===== config.mk =====
export PLATFORM = ihp-sg13g2
export DESIGN_NAME = afifo_wr_arbiter_flat
export DESIGN_NICKNAME = d
export VERILOG_FILES = /design/src/rtl/afifo_wr_arbiter_pkg.sv /design/src/rtl/afifo_wr_arbiter_if.sv /design/src/rtl/afifo_wr_arbiter_rr_pick.sv /design/src/rtl/afifo_wr_arbiter.sv /design/src/flat_wrapper.sv
export SDC_FILE = /design/constraint.sdc
export NUM_CORES = 1
export LEC_CHECK = 0
export BUFFER_PORTS_ARGS = -buffer_cell sg13g2_buf_2
export CAP_MARGIN = 5
export CORE_AREA = 20 20 105 108
export DETAILED_ROUTE_END_ITERATION = 16
export DIE_AREA = 0 0 125 128
export PLACE_DENSITY = 0.95
export SLEW_MARGIN = 20
export SYNTH_ARGS = -nofsm -noshare
export SYNTH_HDL_FRONTEND = slang
export SYNTH_SLANG_ARGS = --single-unit

===== constraint.sdc =====
create_clock -name i_master_clk -period 1.5 [get_ports i_master_clk]
set_input_delay 0.075 -clock i_master_clk [delete_from_list [all_inputs] [get_ports i_master_clk]]
set_output_delay 0.075 -clock i_master_clk [all_outputs]
set_load 0.1 [all_outputs]

===== src/rtl/afifo_wr_arbiter_pkg.sv =====
// Shared types and helpers for the async-FIFO write-side arbiter and its pickers.
package afifo_pkg;

   typedef enum logic {
      ST_IDLE  = 1'b0,
      ST_BURST = 1'b1
   } arb_state_e;

   // Index width that stays usable when only one or two entries exist.
   function automatic int clog2_min1(input int n);
      return (n <= 2) ? 1 : $clog2(n);
   endfunction

endpackage


===== src/rtl/afifo_wr_arbiter_if.sv =====
// Requester-side and FIFO-side handshake bundle of the write arbiter.
// Handshake: a beat moves on a clock edge where valid and ready are both high; the
// source holds data/last stable while valid is high and ready is low.
interface afifo_wr_arbiter_if #(
   parameter int N_REQ  = 4,
   parameter int DATA_W = 32
);
   logic [N_REQ-1:0]        i_req_valid;
   logic [N_REQ-1:0]        o_req_ready;
   logic [N_REQ*DATA_W-1:0] i_req_data;
   logic [N_REQ-1:0]        i_req_last;
   logic                    o_fifo_valid;
   logic                    i_fifo_ready;
   logic [DATA_W-1:0]       o_fifo_data;

   modport slave (
      input  i_req_valid, i_req_data, i_req_last, i_fifo_ready,
      output o_req_ready, o_fifo_valid, o_fifo_data
   );

   modport master (
      output i_req_valid, i_req_data, i_req_last, i_fifo_ready,
      input  o_req_ready, o_fifo_valid, o_fifo_data
   );
endinterface


===== src/rtl/afifo_wr_arbiter_rr_pick.sv =====
// Combinational round-robin picker: first set request at or above ptr, wrapping.
module rr_pick
   import afifo_pkg::*;
#(
   parameter int N_REQ = 4,
   parameter int IDX_W = clog2_min1(N_REQ)
) (
   input  logic [N_REQ-1:0] req,
   input  logic [IDX_W-1:0] ptr,
   output logic             any,
   output logic [IDX_W-1:0] idx
);

   logic [IDX_W-1:0] cand;

   always_comb begin
      any  = 1'b0;
      idx  = '0;
      cand = '0;
      for (int i = 0; i < N_REQ; i++) begin
         // Explicit modulo keeps the wrap correct for non power-of-two counts.
         cand = IDX_W'((int'(ptr) + i) % N_REQ);
         if (!any && req[cand]) begin
            any = 1'b1;
            idx = cand;
         end
      end
   end

endmodule


===== src/rtl/afifo_wr_arbiter.sv =====
// Round-robin, burst-locking arbiter feeding one async-FIFO write port.
module afifo_wr_arbiter
   import afifo_pkg::*;
#(
   parameter int N_REQ     = 4,
   parameter int DATA_W    = 32,
   parameter int MAX_BURST = 16,
   parameter int IDX_W     = clog2_min1(N_REQ)
) (
   input  logic               i_master_clk,
   input  logic               i_master_reset_n,
   afifo_wr_arbiter_if.slave  bus,
   output logic [IDX_W-1:0]   o_grant_id,
   output logic               o_busy,
   output arb_state_e         o_state
);

   localparam int               CNT_W     = $clog2(MAX_BURST) + 1;
   localparam logic [CNT_W-1:0] LAST_BEAT = CNT_W'(MAX_BURST - 1);

   arb_state_e        state_q, state_d;
   logic [IDX_W-1:0]  grant_q, grant_d;
   logic [IDX_W-1:0]  rr_ptr_q, rr_ptr_d;
   logic [CNT_W-1:0]  beat_cnt_q, beat_cnt_d;

   logic              pick_any;
   logic [IDX_W-1:0]  pick_idx;

   logic              fifo_valid;
   logic [DATA_W-1:0] fifo_data;
   logic [N_REQ-1:0]  req_ready;

   logic [DATA_W-1:0] req_data [N_REQ];

   for (genvar k = 0; k < N_REQ; k++) begin : g_unpack
      assign req_data[k] = bus.i_req_data[k*DATA_W +: DATA_W];
   end

   rr_pick #(
      .N_REQ (N_REQ),
      .IDX_W (IDX_W)
   ) u_pick (
      .req (bus.i_req_valid),
      .ptr (rr_ptr_q),
      .any (pick_any),
      .idx (pick_idx)
   );

   always_ff @(posedge i_master_clk or negedge i_master_reset_n) begin
      if (!i_master_reset_n) begin
         state_q    <= ST_IDLE;
         grant_q    <= '0;
         rr_ptr_q   <= '0;
         beat_cnt_q <= '0;
      end else begin
         state_q    <= state_d;
         grant_q    <= grant_d;
         rr_ptr_q   <= rr_ptr_d;
         beat_cnt_q <= beat_cnt_d;
      end
   end

   always_comb begin
      state_d    = state_q;
      grant_d    = grant_q;
      rr_ptr_d   = rr_ptr_q;
      beat_cnt_d = beat_cnt_q;
      fifo_valid = 1'b0;
      fifo_data  = '0;
      req_ready  = '0;
      unique case (state_q)
         ST_IDLE: begin
            if (pick_any) begin
               grant_d    = pick_idx;
               beat_cnt_d = '0;
               state_d    = ST_BURST;
            end
         end
         ST_BURST: begin
            // Grant stays locked even while the owner has nothing to send.
            fifo_valid         = bus.i_req_valid[grant_q];
            fifo_data          = req_data[grant_q];
            req_ready[grant_q] = bus.i_fifo_ready;
            if (fifo_valid && bus.i_fifo_ready) begin
               beat_cnt_d = beat_cnt_q + 1'b1;
               if (bus.i_req_last[grant_q] || (beat_cnt_q == LAST_BEAT)) begin
                  state_d  = ST_IDLE;
                  rr_ptr_d = (grant_q == IDX_W'(N_REQ - 1)) ? '0 : grant_q + 1'b1;
               end
            end
         end
         default: state_d = ST_IDLE;
      endcase
   end

   assign bus.o_fifo_valid = fifo_valid;
   assign bus.o_fifo_data  = fifo_data;
   assign bus.o_req_ready  = req_ready;
   assign o_grant_id       = grant_q;
   assign o_busy           = (state_q == ST_BURST);
   assign o_state          = state_q;

endmodule


===== src/flat_wrapper.sv =====
// flat-port wrapper written by rule: the top's interface ports become plain ports
module afifo_wr_arbiter_flat import afifo_pkg::*;
#(
   parameter int N_REQ     = 4,
   parameter int DATA_W    = 32,
   parameter int MAX_BURST = 16,
   parameter int IDX_W     = clog2_min1(N_REQ)
)
  (i_master_clk, i_master_reset_n, o_grant_id, o_busy, o_state, bus_i_req_valid, bus_i_req_data, bus_i_req_last, bus_i_fifo_ready, bus_o_req_ready, bus_o_fifo_valid, bus_o_fifo_data);
  afifo_wr_arbiter_if #(.N_REQ(N_REQ), .DATA_W(DATA_W)) bus_i ();
  input  logic i_master_clk;
  input  logic i_master_reset_n;
  output logic [IDX_W-1:0] o_grant_id;
  output logic o_busy;
  output arb_state_e o_state;
  input wire logic [$bits(bus_i.i_req_valid)-1:0] bus_i_req_valid;
  input wire logic [$bits(bus_i.i_req_data)-1:0] bus_i_req_data;
  input wire logic [$bits(bus_i.i_req_last)-1:0] bus_i_req_last;
  input wire logic [$bits(bus_i.i_fifo_ready)-1:0] bus_i_fifo_ready;
  output wire logic [$bits(bus_i.o_req_ready)-1:0] bus_o_req_ready;
  output wire logic [$bits(bus_i.o_fifo_valid)-1:0] bus_o_fifo_valid;
  output wire logic [$bits(bus_i.o_fifo_data)-1:0] bus_o_fifo_data;
  assign bus_i.i_req_valid = bus_i_req_valid;
  assign bus_i.i_req_data = bus_i_req_data;
  assign bus_i.i_req_last = bus_i_req_last;
  assign bus_i.i_fifo_ready = bus_i_fifo_ready;
  assign bus_o_req_ready = bus_i.o_req_ready;
  assign bus_o_fifo_valid = bus_i.o_fifo_valid;
  assign bus_o_fifo_data = bus_i.o_fifo_data;
  afifo_wr_arbiter #(.N_REQ(N_REQ), .DATA_W(DATA_W), .MAX_BURST(MAX_BURST), .IDX_W(IDX_W)) u_core (.i_master_clk(i_master_clk), .i_master_reset_n(i_master_reset_n), .bus(bus_i), .o_grant_id(o_grant_id), .o_busy(o_busy), .o_state(o_state));
endmodule

===== ihp-sg13g2_excerpts/config.mk =====
# Some lines of ihp-sg13g2/config.mk
# The design's config.mk overrides what is set with ?=.
export DONT_USE_CELLS += \
sg13g2_lgcp_1 \
sg13g2_sighold \
sg13g2_slgcp_1 \
sg13g2_dfrbp_2
export IO_PLACER_V ?= Metal2
export IO_PLACER_H ?= Metal3
export CORE_MARGIN ?= 17.5
export PLACE_DENSITY ?= 0.65
export MIN_ROUTING_LAYER    ?= Metal2
export MAX_ROUTING_LAYER    ?= Metal5

===== ihp-sg13g2_excerpts/tech.lef =====
# Some lines of ihp-sg13g2/lef/sg13g2_tech.lef
LAYER Metal1
  TYPE ROUTING ;
  DIRECTION HORIZONTAL ;
  PITCH 0.42 ;
  WIDTH 0.16 ;
END Metal1
LAYER Metal2
  TYPE ROUTING ;
  DIRECTION VERTICAL ;
  PITCH 0.48 ;
  WIDTH 0.20 ;
END Metal2
LAYER Metal3
  TYPE ROUTING ;
  DIRECTION HORIZONTAL ;
  PITCH 0.42 ;
  WIDTH 0.20 ;
END Metal3
LAYER Metal4
  TYPE ROUTING ;
  DIRECTION VERTICAL ;
  PITCH 0.48 ;
  WIDTH 0.20 ;
END Metal4
LAYER Metal5
  TYPE ROUTING ;
  DIRECTION HORIZONTAL ;
  PITCH 0.42 ;
  WIDTH 0.20 ;
END Metal5
# Some lines of ihp-sg13g2/lef/sg13g2_stdcell.lef
SITE CoreSite
  CLASS CORE ;
  SIZE 0.48 BY 3.78 ;
END CoreSite

===== ihp-sg13g2_excerpts/setRC.tcl =====
# Some lines of ihp-sg13g2/setRC.tcl
# Resistance in kohm and capacitance in pF, per um of wire. Final timing uses extracted values instead.
set_layer_rc -layer Metal2 -resistance 2.53519E-03 -capacitance 1.69121E-04
set_layer_rc -layer Metal3 -resistance 1.54329E-03 -capacitance 1.82832E-04
set_layer_rc -layer Metal4 -resistance 6.31424E-04 -capacitance 1.66454E-04
set_layer_rc -layer Metal5 -resistance 6.84051E-04 -capacitance 8.57431E-05
set_wire_rc -signal -resistance 2.07259E-03 -capacitance 1.73072E-04
set_wire_rc -clock -resistance 2.48603E-03 -capacitance 1.44812E-04

===== ihp-sg13g2_excerpts/cells.lib =====
/* Excerpt of the cell library that the flow read, with its values unchanged. Cells: for some kinds
   of gate, the type with the most instances after synthesis of run 1. Some cells of the worst setup
   path after layout of run 1 are included. Some of that path's arcs have their delay table, with
   only the index points near the path's slews and loads. Of an arc's conditions, only those that
   set its delay on the path are kept. Other cells, attributes and tables are omitted. */
/* ihp-sg13g2/lib/sg13g2_stdcell_typ_1p20V_25C.lib */
library (sg13g2_stdcell_typ_1p20V_25C) {
  delay_model : table_lookup;
  capacitive_load_unit (1,pf);
  leakage_power_unit : "1pW";
  time_unit : "1ns";
  voltage_unit : "1V";
  input_threshold_pct_fall : 50;
  input_threshold_pct_rise : 50;
  nom_temperature : 25;
  nom_voltage : 1.2;
  output_threshold_pct_fall : 50;
  output_threshold_pct_rise : 50;
  slew_lower_threshold_pct_fall : 20;
  slew_lower_threshold_pct_rise : 20;
  slew_upper_threshold_pct_fall : 80;
  slew_upper_threshold_pct_rise : 80;
  operating_conditions (sg13g2_stdcell_typ_1p20V_25C) {
    process : 1;
    temperature : 25;
    voltage : 1.2;
  }
  lu_table_template (TIMING_DELAY_7x7ds1) {
    variable_1 : input_net_transition;
    variable_2 : total_output_net_capacitance;
  }
  cell (sg13g2_and2_1) {
    area : 9.072;
    cell_leakage_power : 137.61;
    pin (X) {
      direction : "output";
      function : "(A*B)";
      max_capacitance : 0.3;
      timing () {
        related_pin : "B";
        timing_sense : positive_unate;
        timing_type : combinational;
        cell_fall (TIMING_DELAY_7x7ds1) {
          index_1 ("0.0186, 0.0966, 0.174");
          index_2 ("0.0234, 0.039");
          values ( \
            "0.117965, 0.153018", \
            "0.155017, 0.190214", \
            "0.179861, 0.215178" \
          );
        }
      }
    }
    pin (A) {
      direction : "input";
      capacitance : 0.00254256;
    }
    pin (B) {
      direction : "input";
      capacitance : 0.00253612;
    }
  }
  cell (sg13g2_buf_1) {
    area : 7.2576;
    pin (X) {
      direction : "output";
      function : "A";
      max_capacitance : 0.3;
      timing () {
        related_pin : "A";
        timing_sense : positive_unate;
        timing_type : combinational;
        cell_rise (TIMING_DELAY_7x7ds1) {
          index_1 ("0.0966, 0.174");
          index_2 ("0.039, 0.0648");
          values ( \
            "0.192875, 0.26469", \
            "0.214343, 0.286279" \
          );
        }
      }
    }
    pin (A) {
      direction : "input";
      capacitance : 0.00226339;
    }
  }
  cell (sg13g2_buf_16) {
    area : 45.36;
    pin (X) {
      direction : "output";
      function : "A";
      max_capacitance : 4.8;
      timing () {
        related_pin : "A";
        timing_sense : positive_unate;
        timing_type : combinational;
        cell_fall (TIMING_DELAY_7x7ds1) {
          index_1 ("0.0186, 0.0966, 0.174");
          index_2 ("0.001, 0.3744");
          values ( \
            "0.0631229, 0.12956", \
            "0.100157, 0.167888", \
            "0.124746, 0.194519" \
          );
        }
      }
    }
    pin (A) {
      direction : "input";
      capacitance : 0.0170499;
    }
  }
  cell (sg13g2_buf_2) {
    area : 9.072;
    pin (X) {
      direction : "output";
      function : "A";
      max_capacitance : 0.6;
      timing () {
        related_pin : "A";
        timing_sense : positive_unate;
        timing_type : combinational;
        cell_rise (TIMING_DELAY_7x7ds1) {
          index_1 ("0.0966, 0.174, 0.3294");
          index_2 ("0.0468, 0.078");
          values ( \
            "0.164723, 0.20844", \
            "0.190429, 0.234213", \
            "0.229717, 0.272788" \
          );
        }
      }
    }
    pin (A) {
      direction : "input";
      capacitance : 0.00261926;
    }
  }
  cell (sg13g2_dfrbpq_1) {
    area : 48.9888;
    cell_leakage_power : 510.516;
    pin (Q) {
      direction : "output";
      function : "IQ";
      max_capacitance : 0.3;
      timing () {
        related_pin : "CLK";
        timing_sense : non_unate;
        timing_type : rising_edge;
        cell_rise (TIMING_DELAY_7x7ds1) {
          index_1 ("0.0186, 0.0966");
          index_2 ("0.0234, 0.039, 0.0648");
          values ( \
            "0.221556, 0.264872, 0.336742", \
            "0.259702, 0.303134, 0.374646" \
          );
        }
      }
    }
    pin (CLK) {
      direction : "input";
      capacitance : 0.00276968;
    }
    pin (D) {
      direction : "input";
      capacitance : 0.00141962;
    }
    pin (RESET_B) {
      direction : "input";
      capacitance : 0.00508666;
    }
    ff (IQ,IQN) {
      clear : "RESET_B'";
      clocked_on : "CLK";
      next_state : "D";
    }
  }
  cell (sg13g2_mux4_1) {
    area : 38.1024;
    cell_leakage_power : 464.975;
    pin (X) {
      direction : "output";
      function : "(A0*(!S0*!S1))+(A1*(S0*!S1))+(A2*(!S0*S1))+(A3*(S0*S1))";
      max_capacitance : 0.3;
      timing () {
        related_pin : "S1";
        timing_sense : negative_unate;
        timing_type : combinational;
        when : "(A1 * !A3 * S0)";
        cell_fall (TIMING_DELAY_7x7ds1) {
          index_1 ("0.174, 0.3294, 0.6408");
          index_2 ("0.001, 0.0234, 0.039");
          values ( \
            "0.163688, 0.241839, 0.280922", \
            "0.193455, 0.271671, 0.310707", \
            "0.236047, 0.31412, 0.353356" \
          );
        }
      }
    }
    pin (A0) {
      direction : "input";
      capacitance : 0.0027824;
    }
    pin (A1) {
      direction : "input";
      capacitance : 0.00275974;
    }
    pin (A2) {
      direction : "input";
      capacitance : 0.00278105;
    }
    pin (A3) {
      direction : "input";
      capacitance : 0.00284281;
    }
    pin (S0) {
      direction : "input";
      capacitance : 0.00824878;
    }
    pin (S1) {
      direction : "input";
      capacitance : 0.00501805;
    }
  }
}

; ---- Word-level counts from Yosys, hierarchy flattened
; Cells that the tools add are included.
[word_totals]
out_inout_bits = 41
reg_bits = 10
elab_cells = 71
inputBits = 139
[op_classes]
order_cmp = 7
bitwise_logic = 3
n_eq_ne = 4
reduce_logical = 12
addsub = 5
muxes = 36
[ops]
columns = cell, count
row1 = 32-bit two-way mux, 3
row2 = 32-bit binary-select mux with 2-bit select, 1
row3 = 2-bit by 3-bit less-than comparator with 1-bit output (second input constant), 5
row4 = 1-bit two-way mux, 15
row5 = 1-bit binary-select mux with 2-bit select, 6
row6 = 2-bit two-way mux, 5
row7 = 5-bit two-way mux, 2
row8 = 5-bit one-hot mux with 2 select lines, 1
row9 = 5-bit by 1-bit adder with 5-bit output (second input constant), 1
row10 = 5-bit by 4-bit == test with 1-bit output (second input constant), 1
row11 = 1-bit logical AND, 5
row12 = 2-bit by 1-bit adder with 2-bit output (second input constant), 2
row13 = 2-bit adder (second input constant), 2
row14 = 4-bit AND, 1
row15 = 4-bit two-way mux, 1
row16 = 2-bit AND reduction, 2
row17 = 3-bit greater-or-equal comparator (second input constant), 1
row18 = 1-bit logical NOT, 3
row19 = 2-bit NOT with 3-bit output, 1
row20 = 3-bit AND reduction, 1
row21 = 1-bit demux with 2-bit select, 1
row22 = 2-bit == test (second input constant), 1
row23 = 2-bit by 1-bit greater-or-equal comparator with 1-bit output (second input constant), 1
row24 = 2-bit by 1-bit inequality test with 1-bit output (second input constant), 1
row25 = other kinds (4), 4

; ---- Logic depth before layout (Yosys ltp)
; Gate-level depths: netlist of run 1.
[logic_depth]
ltp_word = 14
depth_mapped = 6
depth_no_buf = 4

; ---- Hierarchy
; From an unflattened synthesis of run 1, not the netlist that was laid out.
[hier_totals]
cells_unflattened = 158
hier_area_um2 = 2952.0
[by_module_without_submodules]
columns = module, seq_area_each_um2, n_inst, cells_each, area_each_um2
row1 = afifo_wr_arbiter, 489.9, 1, 144, 2815.9
row2 = rr_pick, 0.0, 1, 14, 136.1

; ---- Least setup slack after synthesis of run 1
; No wires, ideal clock.
[synth_path]
kind = register to output
start = reg u_core.grant_q[1], in the netlist u_core.o_grant_id[1]
end = out bus_o_req_ready[2]
t_required_ps = 1425
n_path_buf = 2
arrival_time_ps = 1912
slack_ps = -487
path_stages_with_launch = 5
cell_sequence = dfrbpq_1 buf_2 buf_2 inv_1 nor3_1
[synth_via]
elab_chain_cells = 6
word_cells_on_any_way = 7
classes_between = order compare (2) / mux (3) / bitwise (1) / reduce/logical (1)
[synth_rtl]
columns = item, line_no
row1 = start: declaration, afifo_wr_arbiter.sv:22  ; logic [IDX_W-1:0] grant_q, grant_d;
row2 = start signal: assignment, afifo_wr_arbiter.sv:57  ; grant_q <= grant_d;
row3 = 2-bit by 3-bit less-than comparator with 1-bit output (not written as such) / 2-bit by 1-bit greater-or-equal comparator with 1-bit output (equally long branches), afifo_wr_arbiter.sv:83  ; req_ready[grant_q] = bus.i_fifo_ready;
row4 = 1-bit logical AND (not written as such), afifo_wr_arbiter.sv:83
row5 = 1-bit two-way mux (not written as such), afifo_wr_arbiter.sv:83
row6 = 1-bit demux with 2-bit select *, afifo_wr_arbiter.sv:83
row7 = 4-bit AND (no line) *, --
row8 = 4-bit two-way mux *, afifo_wr_arbiter.sv:71  ; unique case (state_q)
row9 = end: declaration, flat_wrapper.sv:20  ; output wire logic [$bits(bus_i.o_req_ready)-1:0] bus_o_req_ready;
; Mark *: on every way between the ends. The rest lies on a longest branch, timed or not.

; ---- Final worst setup path of run 1
[layout_path]
start = reg u_core.grant_q[1], in the netlist u_core.o_grant_id[1]
end = out bus_o_fifo_data[4]
[layout_via]
elab_chain_cells = 5
[layout_rtl]
columns = item, line_no
row1 = 2-bit NOT with 3-bit output (not written as such), afifo_wr_arbiter.sv:82  ; fifo_data = req_data[grant_q];
row2 = 32-bit binary-select mux with 2-bit select, afifo_wr_arbiter.sv:82
row3 = 32-bit two-way mux (not written as such) (2 in series), afifo_wr_arbiter.sv:82
row4 = 32-bit two-way mux, afifo_wr_arbiter.sv:71
row5 = end: declaration, flat_wrapper.sv:22  ; output wire logic [$bits(bus_i.o_fifo_data)-1:0] bus_o_fifo_data;
; No other way between the ends. The select of a mux whose other input is x is not followed.

; ---- The excerpt's cells in the synthesized netlist of run 1
[synth_cell_usage]
columns = cell, count, total_area_um2
row1 = and2_1, 35, 317.5
row2 = mux4_1, 34, 1295.5
row3 = dfrbpq_1, 10, 489.9
row4 = buf_2, 7, 63.5
row5 = buf_1, 5, 36.3
row6 = other types (23), 74, 798.2
row7 = total, 165, 3000.9

; ---- Worst setup path after layout of run 1, arc by arc
; Extracted parasitics: loads include the wires, and delays are computed at the effective capacitance, not at the whole load.
[layout_launch]
kind = register to output
launch_clk_at_ns = 0.1653
[layout_path_arcs]
columns = cell, pins, edge_in_out, wire_delay_in_ns, in_slew_ns, load_cap_pF, cell_delay_ns
row1 = dfrbpq_1, CLK to Q, rise to rise, 0.0000, 0.0399, 0.0488, 0.3018
row2 = buf_2, A to X, rise to rise, 0.0012, 0.2025, 0.0474, 0.1981
row3 = buf_1, A to X, rise to rise, 0.0009, 0.1049, 0.0592, 0.2510
row4 = mux4_1, S1 to X, rise to fall, 0.0001, 0.2448, 0.0037, 0.1868
row5 = and2_1, B to X, fall to fall, 0.0000, 0.0424, 0.0240, 0.1303
row6 = buf_16, A to X, fall to fall, 0.0006, 0.0816, 0.1050, 0.1108
[layout_capture]
arrival_time_ns = 1.3492
t_required_ns = 1.4250
slack_ns = 0.0758

==> out/qor.yml, run 1 <==
outcome: "completed"
syn2layout_area_growth_pct: 91.35
route.detailed.drc: 0
portBuffers: 179
firstDrtPassIters: 4
core-area_um2: 7025
combPwrFrac_pct: 89.1
ys_warn_count: 1
antenna_found_initial: 0
required_ps: 1420
vias: 2380
start_util_pct: 42.72
path_class: "flop to output pin"
die_w_um: 125
vdd_ir_drop_max_v: 0.005077
switchingPower_mw: 3.500
postSynthAreaPerCell_um2: 18.19
metal2_length_um: 7320
crit_fanout: 8
diodes: 0
yosys_register_bits: 10
clock_power_share_pct: 1.9
crit_path_start_kind: "flop"
power_switching_share_pct: 49.93
setup_viol: 0
worstPathArrival_ps: 1350
finalPower_mw: 7.010
leakage_nw: 171.1
dr_wl_metal3_um: 6325
rsz0062_at_grt: "no"
synth_fp_nets: 304
intPower_mw: 3.510
max-cap-violations: 0
htree_levels: 1
cts_hold_buffers: 0
rows: 22
fin_crit_ps: 1424
syn_inst: 165
p_seq_share_pct: 9.0
fin_nets: 494
final.setup.tns_ps: 0
fillers: 190
slew_violations: 0
clockBufferDepth: 2
hold_viol: 0
routed_wl_um: 14840
ys_seq_area_share_pct: 16.32
grt_pass1_vias: 2413
cts_root_buf: "buf_4"
worst_pin_slew_ps: 244.9
synth_cell_types: 28
drive_gt1_share_pct: 55.52
overflow: 0
grt_pass1_wl_um: 20650
wl_metal4_um: 1125
wire_per_inst_um: 42.03
antenna_left: 0
clk_pin_slew_worst_paths_ps: 40
fin_crit_sh_pct: 94.95
taps: 0
ctsResizeCount: 0
hpwl_um: 13470
grt.total_usage_pct: 12.31
max_freq_mhz: 702.1
insertion_delay_ps: 170
drt_iter0_drc: 227
chipHeight_um: 128
cts_buffers: 3
relSlewSlack_pct: 90.23
clock_sinks: 10
endpoint_kind: "output pin"
cts_setup_buffers: 0
finalClockSkew_ps: 0.9006
grt_max_degree: 9
fin_hold_ws_ps: 107.9
dieArea_um2: 16000
hold_path_class: "input port to async pin"
drt-vias-per-instance: 6.742
gp_congestion: 0.6813
io_pins: 180
drv_fanout: 0
powerDensity_nw_per_um2: 1221
cts_tree: "built"
syn-cell-area_um2: 3001
## power by group through the flow
stage	clock, mW	sequential [mW]	combinational [mW]
2_1_floorplan	0	0.700	3.67
3_3_place_gp	0	0.607	6.05
3_5_place_dp	0	0.628	6.22
4_1_cts	0.133	0.626	6.23
5_1_grt	0.142	0.641	6.37
6_report	0.132	0.630	6.25
## worst max-delay path: stages (launching register included)
cell and delay [ps]:
dfrbpq_1 300, buf_2 200, buf_1 250, mux4_1 190, and2_1 130, buf_16 110
## cells in the mapped netlist
| cell | number | area share [%] |
|---|---|---|
| nand3b_1 | 1 | 0.42 |
| a221oi_1 | 2 | 0.97 |
| buf_8 | 4 | 3.1 |
| or3_1 | 2 | 0.85 |
| and2_1 | 35 | 11 |
| and4_1 | 1 | 0.48 |
| nor2b_1 | 3 | 0.91 |
| buf_2 | 7 | 2.1 |
| a22oi_1 | 3 | 1.1 |
| nor3_1 | 3 | 0.91 |
| nor2_2 | 1 | 0.36 |
| o21ai_1 | 2 | 0.60 |
| xor2_1 | 1 | 0.48 |
| a21oi_1 | 7 | 2.1 |
| a21o_1 | 2 | 0.85 |
| nand2b_2 | 1 | 0.48 |
| buf_1 | 5 | 1.2 |
| inv_1 | 7 | 1.3 |
| mux2_1 | 7 | 4.2 |
| nand4_1 | 1 | 0.36 |
| mux4_1 | 34 | 43 |
| nand2_1 | 9 | 2.2 |
| or2_1 | 3 | 0.91 |
| nor2_1 | 6 | 1.5 |
| nor4_1 | 2 | 0.73 |
| dfrbpq_1 | 10 | 16 |
| nand3_1 | 5 | 1.5 |
| nand2b_1 | 1 | 0.30 |
## metrics by stage
stage	utilization, %	cell area [um^2]	std cells	worst slack, ps
after CTS	81.74	5743	353	82.50
final	81.74	5743	353	75.80
after global placement	81.12	5699	350	381.9
after global routing	81.74	5743	353	28.19
after floorplan	-	3023	165	-88.56
after detailed placement	81.12	5699	350	274.8
## sequential cells by signal, indices dropped and copies added, names as in the netlist
register	count
u_core.rr_ptr_q	2
u_core.o_grant_id	2
u_core.o_busy	1
u_core.beat_cnt_q	5
## final timing paths
path                                                  startpoint                                to  slack [ps]  depth (start not counted)
worst max-delay path            u_core.o_grant_id[1]$_DFFE_PN0P_                bus_o_fifo_data[4]          80                          5
worst min-delay path                            i_master_reset_n           u_core.o_busy$_DFF_PN0_         110                          1
worst max register to register  u_core.o_grant_id[0]$_DFFE_PN0P_    u_core.rr_ptr_q[1]$_DFFE_PN0P_         240                          5
worst min register to register  u_core.beat_cnt_q[3]$_DFFE_PN0P_  u_core.beat_cnt_q[3]$_DFFE_PN0P_         320                          2
max in group asynchronous                       i_master_reset_n  u_core.beat_cnt_q[2]$_DFFE_PN0P_        1120                          2
min in group i_master_clk                     bus_i_req_valid[1]  u_core.o_grant_id[1]$_DFFE_PN0P_         210                          3
## cells in the final DEF (no fill, tap or decap)
master    instances
buf_16           29
nor2b_1           3
nand2b_2          1
xor2_1            1
and2_1           35
mux2_1            7
nor4_1            2
a21oi_1           7
or2_1             3
a22oi_1           3
nand4_1           1
buf_8             1
a21o_1            2
nand2_1           9
o21ai_1           2
nand3_1           5
a221oi_1          2
nand2b_1          1
buf_4             4
nor3_2            2
or3_1             2
and4_1            1
buf_2           156
buf_1            14
inv_1             7
dfrbpq_1         10
nor2_1            4
nor3_1            1
mux4_1           34
nand3b_1          1
nor2_2            3
## area by class of cell
cell class	count	area [um^2]	share of cell area, %
inverter	7	38.10	0.6635
timing repair buffer	201	2870	49.98
clock buffer	3	43.55	0.7583
multi-input combinational	132	2301	40.06
sequential	10	489.9	8.531
## cells by family (layout without fill, tap and decap cells)
group                  Yosys count  count (layout)  share of synthesized area [%]
XOR/XNOR                         1               1                         0.4837
flip-flops                      10              10                          16.32
buffers and inverters           23             211                          7.739
multiplexers                    41              41                          47.40
AO/OA/AOI/OAI                   16              16                          5.619
AND/OR/NAND/NOR                 74              74                          22.43
## layer usage
layer   up-vias  GRT usage, %  part of all wire [%]
Metal5        -             0                  0.43
Metal4       18         2.025                   7.6
Metal3      180         18.44                    43
Metal2     1131         30.83                    49
Metal1     1051             -                     -
Power figures use the tool's default switching activity.
==> run 2: changes to the inputs <==
Settings changed: CORE_AREA 20 20 105 108 to 20 20 112 115, DIE_AREA 0 0 125 128 to 0 0 132 135, PLACE_DENSITY 0.95 to 0.9.
Clock period 1.5 ns to 1.2 ns, I/O delays scaled along.
==> run 2 against run 1 <==
  * Sequential share of layout area decreased by 0.48 points
  * First-iteration DRC count increased by 51%
  * Routed wire length increased by 8.9%
  * Largest cell class unchanged
  * Largest power group unchanged
==> out/qor.yml, run 2 (synthesized netlist as in run 1, its figures left out) <==
leakage_nw: 233.7  # was 171.1 nW
diodes: 0  # unchanged
firstDrtPassIters: 4  # unchanged
endpoint_kind: "output pin"  # unchanged
hpwl_um: 14580  # was 13470 um
max_freq_mhz: 855.0
finalClockSkew_ps: 0.6486  # was 0.9006 ps
chipHeight_um: 135  # was 128 um
fin_nets: 496  # was 494
drv_fanout: 0  # unchanged
clock_sinks: 10  # unchanged
routed_wl_um: 16160  # was 14840 um
fin_crit_sh_pct: 97.47
drive_gt1_share_pct: 66.29  # was 55.52%
grt_pass1_vias: 2382  # was 2413
hold_path_class: "input port to async pin"  # unchanged
taps: 0  # unchanged
outcome: "completed"  # unchanged
post-place-ws_ps: 103.6  # was 274.8 ps
drt-vias-per-instance: 6.944  # was 6.742
final_common_cell: "buf_2"  # unchanged
max-cap-violations: 0  # unchanged
dpl.cell_count: 351  # was 350
overflow: 0  # unchanged
r2r-end: "u_core.rr_ptr_q[0]$_DFFE_PN0P_"  # was u_core.rr_ptr_q[1]$_DFFE_PN0P_
cts_tree: "built"  # unchanged
crit_path_start_kind: "flop"  # unchanged
powerDensity_nw_per_um2: 1558  # was 1221 nW/um^2
die_w_um: 132  # was 125 um
setup_viol: 0  # unchanged
cts_buffers: 3  # unchanged
start_util_pct: 36.08  # was 42.72%
final.setup.tns_ps: 0  # unchanged
gp_congestion: 0.6708  # was 0.6813
regToRegSetupSlack_ps: 60  # was 240 ps
setup_ws_ps: 30.41  # was 75.80 ps
rows: 24  # was 22
required_ps: 1140  # was 1420 ps
vdd_ir_drop_max_v: 0.03690  # was 0.005077 V
final_cells: 356  # was 353
vias: 2472  # was 2380
cts_root_buf: "buf_4"  # unchanged
io_pins: 180  # unchanged
ff2ff_path_depth: 5  # unchanged
rsz0062_at_grt: "no"  # unchanged
crit_fanout: 8  # unchanged
placed_cell_area_um2: 6053  # was 5699 um^2
worst_path_max_delay_cell: "mux4_1"  # was dfrbpq_1
syn2layout_area_growth_pct: 105.0  # was 91.35%
path_class: "flop to output pin"  # unchanged
layout_common_cells: "buf_2 (148), buf_16 (36), mux4_1 (34), and2_2 (31), buf_1 (12)"  # was buf_2 (156), and2_1 (35), mux4_1 (34), buf_16 (29), buf_1 (14)
clockBufferDepth: 2  # unchanged
fin_crit_ps: 1170
worstPathArrival_ps: 1110  # was 1350 ps
final_area_um2: 6151  # was 5743 um^2
drt_iter0_drc: 342  # was 227
cts_hold_buffers: 0  # unchanged
grt_pass1_wl_um: 21790  # was 20650 um
r2r_start: "u_core.o_grant_id[0]$_DFFE_PN0P_"  # unchanged
relSlewSlack_pct: 90.64  # was 90.23%
antenna_found_initial: 0  # unchanged
largest_reg_flops: 5  # unchanged
max_stage_delay_ps: 270  # was 300 ps
wire_per_inst_um: 45.40  # was 42.03 um
portBuffers: 179  # unchanged
fin_hold_ws_ps: 80.06  # was 107.9 ps
grt_max_degree: 9  # unchanged
grt.total_usage_pct: 11.85  # was 12.31%
crit_chain: "buf_8, buf_2, mux4_1, and2_2, buf_16"  # was buf_2, buf_1, mux4_1, and2_1, buf_16
htree_levels: 1  # unchanged
route.detailed.drc: 0  # unchanged
dieArea_um2: 17820  # was 16000 um^2
slew_violations: 0  # unchanged
largest-register: "u_core.beat_cnt_q"  # unchanged
insertion_delay_ps: 170  # about the same
hold_viol: 0  # unchanged
core-area_um2: 8317  # was 7025 um^2
antenna_left: 0  # unchanged
fillers: 285  # was 190
worst_pin_slew_ps: 234.7  # was 244.9 ps
clk_pin_slew_worst_paths_ps: 40  # about the same
run 2: cell count changes in the layout (fill, tap and decap cells not counted), sizes merged:
| cell | previous run | this run |
|---|---|---|
| buf | 204 | 207 |
run 2: layout make-up:
cell class              count  area, um^2  share of cell area [%]
clock buffers               4       50.80                  0.8260
inverters                   7       39.92                  0.6490
multi-input cells         132        2357                   38.32
flip-flops and latches     10       495.3                   8.053
repair buffers            203        3208                   52.15
run 2: worst max-delay path by stage:
stage          depth (start not counted)                              from  slack (ps)                                to
3_3_place_gp                           5  u_core.o_grant_id[0]$_DFFE_PN0P_         190                bus_o_fifo_data[9]
5_1_grt                                5  u_core.o_grant_id[1]$_DFFE_PN0P_         0.3               bus_o_fifo_data[15]
4_1_cts                                5  u_core.o_grant_id[1]$_DFFE_PN0P_           5               bus_o_fifo_data[11]
6_report                               5  u_core.o_grant_id[0]$_DFFE_PN0P_          30               bus_o_fifo_data[11]
2_1_floorplan                          4  u_core.o_grant_id[1]$_DFFE_PN0P_          20                bus_o_req_ready[2]
3_5_place_dp                           5  u_core.o_grant_id[0]$_DFFE_PN0P_         100  u_core.beat_cnt_q[4]$_DFFE_PN0P_
run 2: power breakdown:
| group | total, mW | switching [mW] | internal, mW |
|---|---|---|---|
| Combinational | 8.60 | 4.29 | 4.31 |
| Clock | 0.173 | 0.0718 | 0.101 |
| Sequential | 0.811 | 0.156 | 0.655 |
run 2: repair_timing:
item | in CTS | in global routing
setup buffers | 2 | 0
pin swaps | 0 | 2
gates cloned | 0 | 0
endpoints found under the setup margin | 18 | 23
gates resized for setup | 2 | 8
run 2: critical path, delay by kind of cell (launching register included):
family / cells / cell delay, ps
buf+inv: 3 / 340
simple gates: 1 / 120
mux: 1 / 270
flops: 1 / 210
run 2: per-stage QoR:
| stage | power, mW | utilization, % |
|---|---|---|
| floorplan | 5.666 | - |
| global placement | 9.022 | 72.77 |
| detailed placement | 9.302 | 72.77 |
| CTS | 9.511 | 73.65 |
| global route | 9.773 | 73.95 |
| finish | 9.582 | 73.95 |
run 2: layer usage:
layer	wire length [um]	up-vias	part of all wire [%]	GRT usage (%)
Metal1	-	1054	-	-
Metal2	8899	1233	55	33.77
Metal3	6066	181	38	15.30
Metal4	1188	4	7.4	1.224
Metal5	7	-	0.043	0
==> run 3: changes to the inputs <==
Settings changed: CORE_AREA 20 20 112 115 to 20 20 108 111, DIE_AREA 0 0 132 135 to 0 0 128 131, PLACE_DENSITY 0.9 to 0.93.
Clock period 1.2 ns to 1.1 ns, I/O delays scaled along.
==> run 3 against run 2 <==
  * The flow now finishes with violations (setup timing)
  * Clock power is 20% higher
  * Global-route usage is 2.2 points higher
  * Via count is 10% higher
  * Largest power group unchanged
==> out/qor.yml, run 3 (synthesized netlist as in run 1, its figures left out) <==
clock_sinks: 10  # unchanged
io_pins: 180  # unchanged
leakage_nw: 179.8  # was 233.7 nW
crit_path_start_kind: "flop"  # unchanged
routed_wl_um: 18810  # was 16160 um
hpwl_um: 13180  # was 14580 um
crit_fanout: 8  # unchanged
antenna_found_initial: 0  # unchanged
taps: 0  # unchanged
cts_root_buf: "buf_4"  # unchanged
htree_levels: 1  # unchanged
dr_wl_metal3_um: 7611  # was 6066 um
grt.total_usage_pct: 14.06  # was 11.85%
wl_metal4_um: 2565  # was 1188 um
diodes: 0  # unchanged
powerDensity_nw_per_um2: 1706  # was 1558 nW/um^2
chipHeight_um: 131  # was 135 um
clockBufferDepth: 2  # unchanged
finalClockSkew_ps: 3.402  # was 0.6486 ps
cts_buffers: 3  # unchanged
max-cap-violations: 0  # unchanged
crit_start: "u_core.o_grant_id[0]$_DFFE_PN0P_"  # unchanged
fin_nets: 516  # was 496
violations: "setup timing"
r2r-end: "u_core.o_busy$_DFF_PN0_"  # was u_core.rr_ptr_q[0]$_DFFE_PN0P_
critPathCapture: "bus_o_fifo_data[18]"  # was bus_o_fifo_data[11]
insertion_delay_ps: 170  # about the same
regToRegSetupSlack_ps: 0  # was 60 ps
hold_path_class: "input port to async pin"  # unchanged
setup_viol: 14  # was 0
finalPower_mw: 11.11  # was 9.582 mW
largest-register: "u_core.beat_cnt_q"  # unchanged
setup_ws_ps: -50.26  # was 30.41 ps
core-area_um2: 7637  # was 8317 um^2
final.setup.tns_ps: -221.0  # was 0 ps
path_class: "flop to output pin"  # unchanged
cts_hold_buffers: 0  # unchanged
drv_fanout: 0  # unchanged
rows: 23  # was 24
rsz0062_at_grt: "yes"  # was no
hold_viol: 0  # unchanged
drt-vias-per-instance: 7.253  # was 6.944
largest_reg_flops: 5  # unchanged
outcome: "finished with violations"  # was completed
route.detailed.drc: 0  # unchanged
portBuffers: 179  # unchanged
antenna_left: 0  # unchanged
cp_common_cell: "buf_16"
worst_pin_slew_ps: 272.5  # was 234.7 ps
slew_violations: 0  # unchanged
required_ps: 1040  # was 1140 ps
post-route-util_pct: 85.29  # was 73.95%
ff2ff_path_depth: 7  # was 5
firstDrtPassIters: 4  # unchanged
r2r_start: "u_core.o_grant_id[0]$_DFFE_PN0P_"  # unchanged
drt_iter0_drc: 412  # was 342
worstPathArrival_ps: 1100  # was 1110 ps
grt_pass1_vias: 2620  # was 2382
syn2layout_area_growth_pct: 117.0  # was 105.0%
relSlewSlack_pct: 89.13  # was 90.64%
layout_common_cells: "buf_2 (150), buf_16 (39), mux4_1 (34), and2_2 (33), buf_1 (23)"  # was buf_2 (148), buf_16 (36), mux4_1 (34), and2_2 (31), buf_1 (12)
max_freq_mhz: 869.4
final_cells: 376  # was 356
cts_tree: "built"  # unchanged
dpl.cell_count: 355  # was 351
grt_pass1_wl_um: 24340  # was 21790 um
vdd_ir_drop_max_v: 0.01886  # was 0.03690 V
grt_max_degree: 9  # unchanged
wire_per_inst_um: 50.02  # was 45.40 um
endpoint_kind: "output pin"  # unchanged
drive_gt1_share_pct: 66.22  # was 66.29%
gp_congestion: 0.6571  # was 0.6708
start_util_pct: 39.30  # was 36.08%
die_w_um: 128  # was 132 um
final_common_cell: "buf_2"  # unchanged
max_stage_delay_ps: 250  # was 270 ps
metal2_length_um: 8627  # was 8899 um
worst_path_max_delay_cell: "mux4_1"  # unchanged
crit_chain: "buf_8, buf_16, mux4_1, and2_2, buf_16"  # was buf_8, buf_2, mux4_1, and2_2, buf_16
vias: 2727  # was 2472
overflow: 0  # unchanged
fin_crit_ps: 1150
dieArea_um2: 16770  # was 17820 um^2
clk_pin_slew_worst_paths_ps: 50  # was 40 ps
fin_crit_sh_pct: 104.6
[run 3: cell types whose count changed in the layout (fill, tap and decap cells not counted), moves of 2 or more]
cell	before	now
buf_1	12	23
buf_8	4	10
buf_16	36	39
and2_1	4	2
and2_2	31	33
buf_2	148	150
buf_4	7	5
[run 3: worst min path at each step]
stage / end / slack (ps) / depth (start not counted)
after floorplan: u_core.beat_cnt_q[0]$_DFFE_PN0P_ / 150 / 0
after global placement: u_core.beat_cnt_q[1]$_DFFE_PN0P_ / 240 / 1
after detailed placement: u_core.beat_cnt_q[4]$_DFFE_PN0P_ / 250 / 1
after CTS: u_core.beat_cnt_q[2]$_DFFE_PN0P_ / 70 / 1
after global routing: u_core.beat_cnt_q[2]$_DFFE_PN0P_ / 50 / 1
final: u_core.beat_cnt_q[2]$_DFFE_PN0P_ / 70 / 1
[run 3: metal layers]
layer   part of all wire (%)  global-route usage, %
Metal3                    40                  19.64
Metal2                    46                  35.38
Metal4                    14                  3.221
Metal5                 0.016                      0
[run 3: stage by stage]
step,instance area (um^2),setup slack (ps),hold slack [ps]
6_report,6514,-50.26,66.32
5_1_grt,6514,-73.48,52.39
4_1_cts,6343,4.975,65.55
2_1_floorplan,3257,-52.26,152.0
3_5_place_dp,6086,67.54,245.9
3_3_place_gp,6086,120.9,244.9
[run 3: what timing repair did]
item	4_1_cts	5_1_grt
gates resized for setup	17	16
hold endpoints to repair	0	0
pin swaps	2	4
endpoints found under the setup margin	34	39
setup buffers	10	8
[run 3: report_power, final]
| part | switching [mW] | total (mW) | internal [mW] |
|---|---|---|---|
| clock | 0.0961 | 0.207 | 0.111 |
| sequential | 0.141 | 0.855 | 0.713 |
| combinational | 4.94 | 10.0 | 5.11 |
| total | 5.17 | 11.1 | 5.94 |
[run 3: worst max-delay path: cells and delay by family, from the launching register on]
family | cells | cell delay (ps)
flip-flops | 1 | 220
buffers and inverters | 3 | 320
multiplexers | 1 | 250
AND/OR/NAND/NOR | 1 | 140
[run 3: cell type report]
cell class / count / area [um^2]
repair buffers: 223 / 3554
multi-input cells: 132 / 2370
fillers: 197 / 1123
flip-flops and latches: 10 / 495.3
clock buffers: 4 / 50.80
inverters: 7 / 43.55
